--- src/rtl/fir_stream_tx.sv ---
// fir_stream_tx
// Stream transmitter feeding the FIR filter input (DOUT/VOUT drive DIN/VIN).
// The host pushes samples into an internal FIFO. A START pulse launches a
// burst of NSAMP samples with GAP idle cycles after each emitted sample.
// The block reports completion with a one-cycle DONE pulse. It counts cycles
// where a sample was due but the FIFO was empty.
//
// Ports:
//   CLK       in   1    clock, rising edge
//   RST       in   1    asynchronous active-high reset
//   WR_EN     in   1    host write strobe, accepted when FULL=0
//   WR_DATA   in   DW   sample to push
//   FULL      out  1    FIFO holds DEPTH entries
//   EMPTY     out  1    FIFO holds no entries
//   START     in   1    burst start pulse, honoured only when idle
//   NSAMP     in   CW   burst length, sampled on START
//   GAP       in   4    idle cycles after each sample, sampled on START
//   DOUT      out  DW   registered sample to the filter
//   VOUT      out  1    registered DOUT valid
//   BUSY      out  1    burst in progress
//   DONE      out  1    one-cycle pulse when a burst completes
//   UNDERRUN  out  8    saturating count of starved cycles, cleared on START

module fir_stream_tx #(
  parameter int DW    = 11,
  parameter int DEPTH = 16,
  parameter int CW    = 16
) (
  input  logic          CLK,
  input  logic          RST,
  input  logic          WR_EN,
  input  logic [DW-1:0] WR_DATA,
  output logic          FULL,
  output logic          EMPTY,
  input  logic          START,
  input  logic [CW-1:0] NSAMP,
  input  logic [3:0]    GAP,
  output logic [DW-1:0] DOUT,
  output logic          VOUT,
  output logic          BUSY,
  output logic          DONE,
  output logic [7:0]    UNDERRUN
);

  localparam int AW = $clog2(DEPTH);
  localparam logic [AW:0] DEPTH_C = (AW+1)'(DEPTH);

  typedef enum logic [1:0] {
    ST_IDLE,
    ST_RUN,
    ST_FIN
  } state_t;

  logic [DW-1:0] mem_q [DEPTH];
  logic [AW-1:0] wr_ptr_q;
  logic [AW-1:0] rd_ptr_q;
  logic [AW:0]   count_q;
  logic [AW:0]   count_d;
  logic          full_q;
  logic          empty_q;
  logic          push;
  logic          pop;

  state_t        state_q;
  state_t        state_d;
  logic [DW-1:0] dout_q;
  logic [DW-1:0] dout_d;
  logic          vout_q;
  logic          vout_d;
  logic          done_q;
  logic          done_d;
  logic [7:0]    underrun_q;
  logic [7:0]    underrun_d;
  logic [3:0]    gap_cnt_q;
  logic [3:0]    gap_cnt_d;
  logic [3:0]    gap_q;
  logic [3:0]    gap_d;
  logic [CW-1:0] sent_q;
  logic [CW-1:0] sent_d;
  logic [CW-1:0] sent_inc;
  logic [CW-1:0] nsamp_q;
  logic [CW-1:0] nsamp_d;

  // A write while full is dropped even if a pop frees a slot this cycle.
  assign push = WR_EN && !full_q;

  always_comb begin
    count_d = count_q;
    if (push && !pop) begin
      count_d = count_q + 1'b1;
    end else if (!push && pop) begin
      count_d = count_q - 1'b1;
    end
  end

  // Storage carries no reset; only pointers and count define the contents.
  always_ff @(posedge CLK) begin
    if (push) begin
      mem_q[wr_ptr_q] <= WR_DATA;
    end
  end

  // Flags are registered from the next count so they describe the FIFO
  // after the current edge. Pointers wrap naturally at power-of-two depth.
  always_ff @(posedge CLK or posedge RST) begin
    if (RST) begin
      wr_ptr_q <= '0;
      rd_ptr_q <= '0;
      count_q  <= '0;
      full_q   <= 1'b0;
      empty_q  <= 1'b1;
    end else begin
      if (push) begin
        wr_ptr_q <= wr_ptr_q + 1'b1;
      end
      if (pop) begin
        rd_ptr_q <= rd_ptr_q + 1'b1;
      end
      count_q <= count_d;
      full_q  <= (count_d == DEPTH_C);
      empty_q <= (count_d == '0);
    end
  end

  assign sent_inc = sent_q + 1'b1;

  always_comb begin
    state_d    = state_q;
    dout_d     = dout_q;
    vout_d     = 1'b0;
    done_d     = 1'b0;
    underrun_d = underrun_q;
    gap_cnt_d  = gap_cnt_q;
    gap_d      = gap_q;
    sent_d     = sent_q;
    nsamp_d    = nsamp_q;
    pop        = 1'b0;
    case (state_q)
      ST_IDLE: begin
        if (START) begin
          nsamp_d    = NSAMP;
          gap_d      = GAP;
          sent_d     = '0;
          gap_cnt_d  = '0;
          underrun_d = '0;
          state_d    = (NSAMP == '0) ? ST_FIN : ST_RUN;
        end
      end
      ST_RUN: begin
        if (gap_cnt_q != 4'd0) begin
          gap_cnt_d = gap_cnt_q - 4'd1;
        end else if (!empty_q) begin
          pop       = 1'b1;
          dout_d    = mem_q[rd_ptr_q];
          vout_d    = 1'b1;
          sent_d    = sent_inc;
          gap_cnt_d = gap_q;
          if (sent_inc == nsamp_q) begin
            state_d = ST_FIN;
          end
        end else if (underrun_q != 8'hFF) begin
          underrun_d = underrun_q + 8'd1;
        end
      end
      ST_FIN: begin
        done_d  = 1'b1;
        state_d = ST_IDLE;
      end
      default: begin
        state_d = ST_IDLE;
      end
    endcase
  end

  always_ff @(posedge CLK or posedge RST) begin
    if (RST) begin
      state_q    <= ST_IDLE;
      dout_q     <= '0;
      vout_q     <= 1'b0;
      done_q     <= 1'b0;
      underrun_q <= '0;
      gap_cnt_q  <= '0;
      gap_q      <= '0;
      sent_q     <= '0;
      nsamp_q    <= '0;
    end else begin
      state_q    <= state_d;
      dout_q     <= dout_d;
      vout_q     <= vout_d;
      done_q     <= done_d;
      underrun_q <= underrun_d;
      gap_cnt_q  <= gap_cnt_d;
      gap_q      <= gap_d;
      sent_q     <= sent_d;
      nsamp_q    <= nsamp_d;
    end
  end

  assign FULL     = full_q;
  assign EMPTY    = empty_q;
  assign DOUT     = dout_q;
  assign VOUT     = vout_q;
  assign BUSY     = (state_q == ST_RUN);
  assign DONE     = done_q;
  assign UNDERRUN = underrun_q;

endmodule

--- config.mk ---
export PLATFORM = asap7
export DESIGN_NAME = fir_stream_tx
export DESIGN_NICKNAME = d
export VERILOG_FILES = /design/src/rtl/fir_stream_tx.sv
export SDC_FILE = /design/constraint.sdc
export NUM_CORES = 1
export LEC_CHECK = 0
export ABC_AREA = 1
export BUFFER_PORTS_ARGS = -buffer_cell BUFx4_ASAP7_75t_R
export CAP_MARGIN = 15
export CORE_MARGIN = 1.5
export CORE_UTILIZATION = 30
export CORNER = BC
export CTS_BUF_LIST = BUFx8_ASAP7_75t_R
export CTS_CLUSTER_DIAMETER = 40
export CTS_CLUSTER_SIZE = 30
export DETAILED_ROUTE_END_ITERATION = 7
export GPL_TIMING_DRIVEN = 0
export SYNTH_ARGS = -nofsm -noshare
export SYNTH_HDL_FRONTEND = slang
export SYNTH_SLANG_ARGS = --single-unit
--- constraint.sdc ---
# times in ps, capacitances in fF
create_clock -name CLK -period 545 [get_ports CLK]
set_clock_uncertainty 10 [all_clocks]
set_input_delay 27.25 -clock CLK [delete_from_list [all_inputs] [get_ports CLK]]
set_output_delay 27.25 -clock CLK [all_outputs]
set_load 5 [all_outputs]
## Yosys cells after proc, flatten, opt, wreduce, memory -nomap -nowiden

Memory sizes are Yosys's and may differ from the RTL's. A register that Yosys moved wholly into a read port is not among the register bits.
Index checks and enable logic that the tools add are counted.

| storage, ports and cells | value |
|---|---|
| flip-flop bits (word level) | 67 |
| latch bits | 0 |
| memory bits (writable) | 176 |
| memory bits (read-only) | 0 |
| bits of input ports | 35 |
| output and inout port bits | 24 |
| word-level logic and storage cells | 79 |
| memories kept | 1 |

Memory list:

| memory | depth | bits a word | read ports | clocked after Yosys merged registers in | wr ports | line | source |
|---|---|---|---|---|---|---|---|
| mem_q | 16 | 11 | 1 | 1 | 1 | 54 | `logic [DW-1:0] mem_q [DEPTH];` |

| operators by class | value |
|---|---|
| add/sub/neg operators | 7 |
| multipliers | 0 |
| divide/modulo/power cells | 0 |
| magnitude comparators | 0 |
| eq/ne operators | 12 |
| shifts and indexed selects | 0 |
| muxes and demuxes | 27 |
| bitwise gates (word level) | 2 |
| reductions and logical operators | 17 |

Operators by type and width:

| kind | count |
|---|---|
| $mux 16 | 3 |
| $mux 8 | 4 |
| $pmux 16 s2 | 1 |
| $add 16x1->16 const B | 1 |
| $eq 16x16->1 | 1 |
| $logic_not 16->1 | 1 |
| $pmux 8 s2 | 1 |
| $mux 4 | 3 |
| $mux 2 | 5 |
| $mux 5 | 2 |
| $add 4x1->4 const B | 2 |
| $add 8x1->8 const B | 1 |
| $ne 8x8->1 const B | 1 |
| $pmux 4 s2 | 1 |
| $reduce_and 4->1 | 2 |
| $mux 1 | 6 |
| $ne 2x1->1 const B | 3 |
| $ne 2x2->1 const B | 3 |
| $reduce_and 3->1 | 2 |
| $add 5x1->5 const B | 1 |
| $eq 5x5->1 const B | 1 |
| $logic_not 5->1 | 1 |
| $reduce_and 5->1 | 1 |
| $sub 5x1->5 const B | 1 |
| other kinds (12) | 17 |

## Longest topological paths before layout

| logic depth | value |
|---|---|
| depth after elaboration | 7 |
| gate-level depth with buffers | 14 |
| gate-level depth less buffers | 14 |

## Least setup slack after synthesis

No wires, ideal clock.

| timing path | value |
|---|---|
| path kind | register to register |
| start | register sent_q[2] |
| end | register state_q[1] |
| library setup time | 14.6 ps |
| arrival time | 223.6 ps |
| required time | 520.4 ps |
| setup slack | 296.8 ps |
| stages on the path, launching flop included | 12 |
| path buffers | 0 |
| clock period less this slack | 248.2 ps |
| path through | DFFASRHQNx1 INVx1 NAND2x2 NOR2x2 NAND3x2 NOR2x1 NOR2x1 XNOR2x2 NOR3x1 NAND2x1 AOI21x1 AND2x4 |

| between the ends | value |
|---|---|
| word-level cells in the longest chain between the ends | 4 |

Ends and longest elaborated chain:

| what | line | source |
|---|---|---|
| start, declared | 78 | `logic [CW-1:0] sent_q;` |
| start signal, assigned | 194 | `sent_q <= sent_d;` |
| $add 16x1->16 | 125 | `assign sent_inc = sent_q + 1'b1;` |
| $eq 16x16->1 | 158 | `if (sent_inc == nsamp_q) begin` |
| $ne 2x1->1 (no line) | - |  |
| $reduce_and 4->1 (no line) | - |  |
| end signal, assigned | 187 | `state_q <= state_d;` |
| end, declared | 64 | `state_t state_q;` |

No other way between the ends.
A chain may end at the register's enable or synchronous reset.

## Final worst setup path

| timing path | value |
|---|---|
| start | register state_q[1] |
| end | register sent_q[9] |

| between the ends | value |
|---|---|
| word-level cells in the longest chain between the ends | 3 |
| elaborated cells on any way between the ends | 8 |
| classes of those cells | eq/ne (4); mux (1); reduce/logical (3) |

Ends and longest elaborated chain:

| what | line | source |
|---|---|---|
| $eq 2x1->1 or $logic_not 2->1 (tied branches) | 138 | `case (state_q)` |
| $ne 2x2->1 (no line) or $reduce_bool 2->1 (tied branches) | - |  |
| $reduce_and 4->1 (no line) | - |  |

Parallel ways exist; a longest one is shown, timed or not.

==> impl_metrics.json <==
{
  "slew_violations": 0,
  "crit_path_max_incr_delay_ps": 63,
  "grt_pass1_wl_um": 6663,
  "worst_hold_path_type": "in2reg",
  "worstPathRequired_ps": 596,
  "grt_max_degree": 41,
  "swShare_pct": 36.92,
  "hpwl_um": 3205,
  "clk_latency_ps": 68,
  "fp.dieW_um": 27.62,
  "place_area_um2": 196.6,
  "r2r_cells": 9,
  "tightest_slew_ps": 102.5,
  "synth_compound_area_share_pct": 25.68,
  "overflow": 0,
  "setup_viol": 0,
  "slew_headroom_pct": 67.97,
  "synth_comb_area_leader": "compound AO/OA/AOI/OAI gates",
  "nets": 1662,
  "rsz0062_at_grt": "no",
  "dr.pass1.iters": 4,
  "initial_utilization_pct": 30.47,
  "dp_cells": 1703,
  "wl_per_cell_um": 2.462,
  "synthFlopType": "DFFHQNx1",
  "ys_types": 39,
  "clkTransAtPathRegs_ps": 32,
  "power.density_mw_per_mm2": 15600,
  "startpoint_type": "flip-flop",
  "end_kind": "flip-flop",
  "seq_power_share_pct": 42.0,
  "most-common-layout-cells": "INVx1 (197), DFFHQNx1 (176), AO21x1 (170)",
  "power_frac_clock_pct": 10.7,
  "comb_power_share_pct": 47.3,
  "rows": 90,
  "diodes": 0,
  "root_buffer": "BUFx8",
  "dieArea_um2": 763.0,
  "gr-usage-m3_pct": 14.87,
  "setup_tns_ps": 0,
  "synth_seq_cells": 254,
  "hold_slack_ps": 1.141,
  "drtIter0Drc": 241,
  "drtAntennaViolNets": 0,
  "synth_adder_area_share_pct": 0,
  "cts_tree": "done",
  "worst_ep_arrival_time_ps": 332,
  "fin_area_um2": 205.9,
  "p_leak_uw": 0.1105,
  "reg2reg_from": "state_q[1]$_DFFE_PP0P_",
  "status": "finished, final reports clean",
  "path_cells": "INVx3 -> NOR2x2 -> INVx3 -> NOR2x1 -> OR3x1 -> NOR2x1 -> INVx2 -> BUFx3 -> AO32x1",
  "synth_area_um2": 181.9,
  "power.switching_uw": 1186,
  "clock.fmax_mhz": 3565,
  "use_m2_pct": 16.28,
  "wl_m4_um": 327,
  "rrSetupSlack_ps": 264,
  "ys_seq_area_share_pct": 44.47,
  "drv_cap": 0,
  "cts_buffers": 12,
  "clock-sinks": 254,
  "p_int_uw": 2026,
  "grt_use_total_pct": 6.894,
  "yosys.area_share.simple_pct": 19.77,
  "post-cts-setup-buffer-count": 0,
  "wl_m2_um": 1788,
  "routabilityCongestion": 0.5573,
  "yosys_warnings": 1,
  "synth-xor-area-share_pct": 1.948,
  "cts_max_level": 1,
  "grt_pass1_vias": 11630,
  "timing.final.crit_share_pct": 51.48,
  "drc": 0,
  "io_pins": 59,
  "cp_slowest_cell": "DFFASRHQNx1",
  "syn-instance-count": 1391,
  "drive_gt1_share_pct": 27.13,
  "grt.busiest_layer": "M2",
  "layout_commonest_cell": "INVx1",
  "ir_drop_v": 0.003592,
  "m3_wirelength_um": 2276,
  "fin_total_pwr_uw": 3212,
  "worstHoldStart": "WR_DATA[2]",
  "hold_path_end": "mem_q[15][2]$_DFFE_PP_",
  "die_h_um": 27.62,
  "num_vias": 12910,
  "drt_wl_total_um": 4463,
  "cp_max_fo": 10,
  "async_flop_share_pct": 30.71,
  "core-area_um2": 597.1,
  "m4_usage_pct": 1.183,
  "syn_avg_cell_area_um2": 0.1308,
  "reg2reg_to": "sent_q[9]$_DFFE_PP0P_",
  "post-route-min-period_ps": 280.5,
  "min_path_cells": 4,
  "avgViaCountPerCell": 7.121,
  "finalNonFillerCells": 1813,
  "area_growth_pct": 13.19,
  "hold_violations": 0,
  "clock_path_buffers": 3,
  "port_buffers": 53,
  "crit_type": "reg2reg"
}
sequential cells by signal, summed over array words and instances, names as in the netlist:
register	cells
DONE	1
DOUT	11
EMPTY	1
FULL	1
UNDERRUN	8
VOUT	1
count_q	5
gap_cnt_q	4
gap_q	4
mem_q	176
nsamp_q	16
rd_ptr_q	4
sent_q	16
state_q	2
wr_ptr_q	4
per-layer routing:
metal / up-vias / share of wire (%)
M1: 4923 / -
M2: 7326 / 40
M3: 600 / 51
M4: 61 / 7.3
M5: 0 / 1.6
M6: 0 / 0
M7: - / 0
cell usage after synthesis, types with 2 or more instances:
cell | n | area share, %
INVx1 | 192 | 4.6
DFFHQNx1 | 176 | 28
AO21x1 | 170 | 8.2
NOR2x1 | 167 | 8.0
NAND2x1 | 154 | 7.4
OA21x2 | 134 | 7.5
DFFASRHQNx1 | 78 | 16
BUFx2 | 77 | 3.1
AO221x1 | 45 | 3.6
OAI21x1 | 33 | 2.1
AOI21x1 | 30 | 1.9
AND2x2 | 16 | 0.77
XOR2x2 | 16 | 1.4
AND3x1 | 15 | 0.72
OA211x2 | 12 | 0.77
AO32x1 | 11 | 0.71
NAND3x1 | 9 | 0.79
AOI22x1 | 7 | 0.56
NOR2x2 | 5 | 0.40
OR4x1 | 5 | 0.28
XNOR2x2 | 5 | 0.44
INVx2 | 4 | 0.13
NAND2x2 | 4 | 0.32
NOR3x1 | 3 | 0.26
OR3x1 | 3 | 0.14
AND3x2 | 2 | 0.11
AND4x1 | 2 | 0.11
AO22x1 | 2 | 0.14
INVx3 | 2 | 0.080
OAI22x1 | 2 | 0.16
OR5x1 | 2 | 0.13
how the worst max path moves through the flow:
| stage | slack [ps] | start | cells past startpoint | to |
|---|---|---|---|---|
| final | 264 | state_q[1]$_DFFE_PP0P_ | 9 | sent_q[9]$_DFFE_PP0P_ |
| after global routing | 254 | state_q[1]$_DFFE_PP0P_ | 9 | sent_q[9]$_DFFE_PP0P_ |
| after CTS | 266 | state_q[1]$_DFFE_PP0P_ | 9 | sent_q[9]$_DFFE_PP0P_ |
| after detailed placement | 270 | state_q[1]$_DFFE_PP0P_ | 9 | sent_q[11]$_DFFE_PP0P_ |
| after global placement | 228 | RST | 2 | EMPTY$_DFF_PP1_ |
| after floorplan | 297 | sent_q[2]$_DFFE_PP0P_ | 11 | state_q[1]$_DFFE_PP0P_ |
worst max-delay path, delay by kind of cell, from the launching register on:
kind | cells | cell delay [ps]
AOI/OAI and AO/OA | 1 | 25
buffers and inverters | 4 | 77
DFF | 1 | 63
and+or+nand+nor | 4 | 96
power by group through the flow:
stage	sequential, uW	clock [uW]	combinational [uW]
2_1_floorplan	1360	0	1270
3_3_place_gp	1380	0	1490
3_5_place_dp	1380	0	1500
4_1_cts	1350	346	1520
5_1_grt	1360	365	1590
6_report	1350	342	1520
through the flow:
stage,setup slack (ps),util (%)
floorplan,296.8,-
global placement,228.3,32.82
detailed placement,269.5,32.93
CTS,266.1,34.46
global route,253.8,34.49
finish,264.5,34.49
cells by family after synthesis:
| kind of cell | after synthesis |
|---|---|
| buffers and inverters | 278 |
| other | 1 |
| AND/OR/NAND/NOR | 390 |
| flip-flops | 254 |
| XOR/XNOR | 22 |
| AO/OA/AOI/OAI | 446 |
cell type report:
cell class	count	area, um^2
multi-input combinational	858	86.23
inverter	198	8.792
sequential	254	80.89
clock inverter	7	0.4811
clock buffer	13	2.274
fill	2765	391.2
tap	180	5.249
tie	78	3.412
buffer	80	5.963
timing repair buffer	145	12.61
repair_timing:
item / in CTS / in global routing
hold buffers: 88 / 2
endpoints found under the hold margin: 101 / 8
resized for setup: 0 / 0
endpoints found under the setup margin: 0 / 0
No activity file was read; power rests on OpenSTA's default activity.
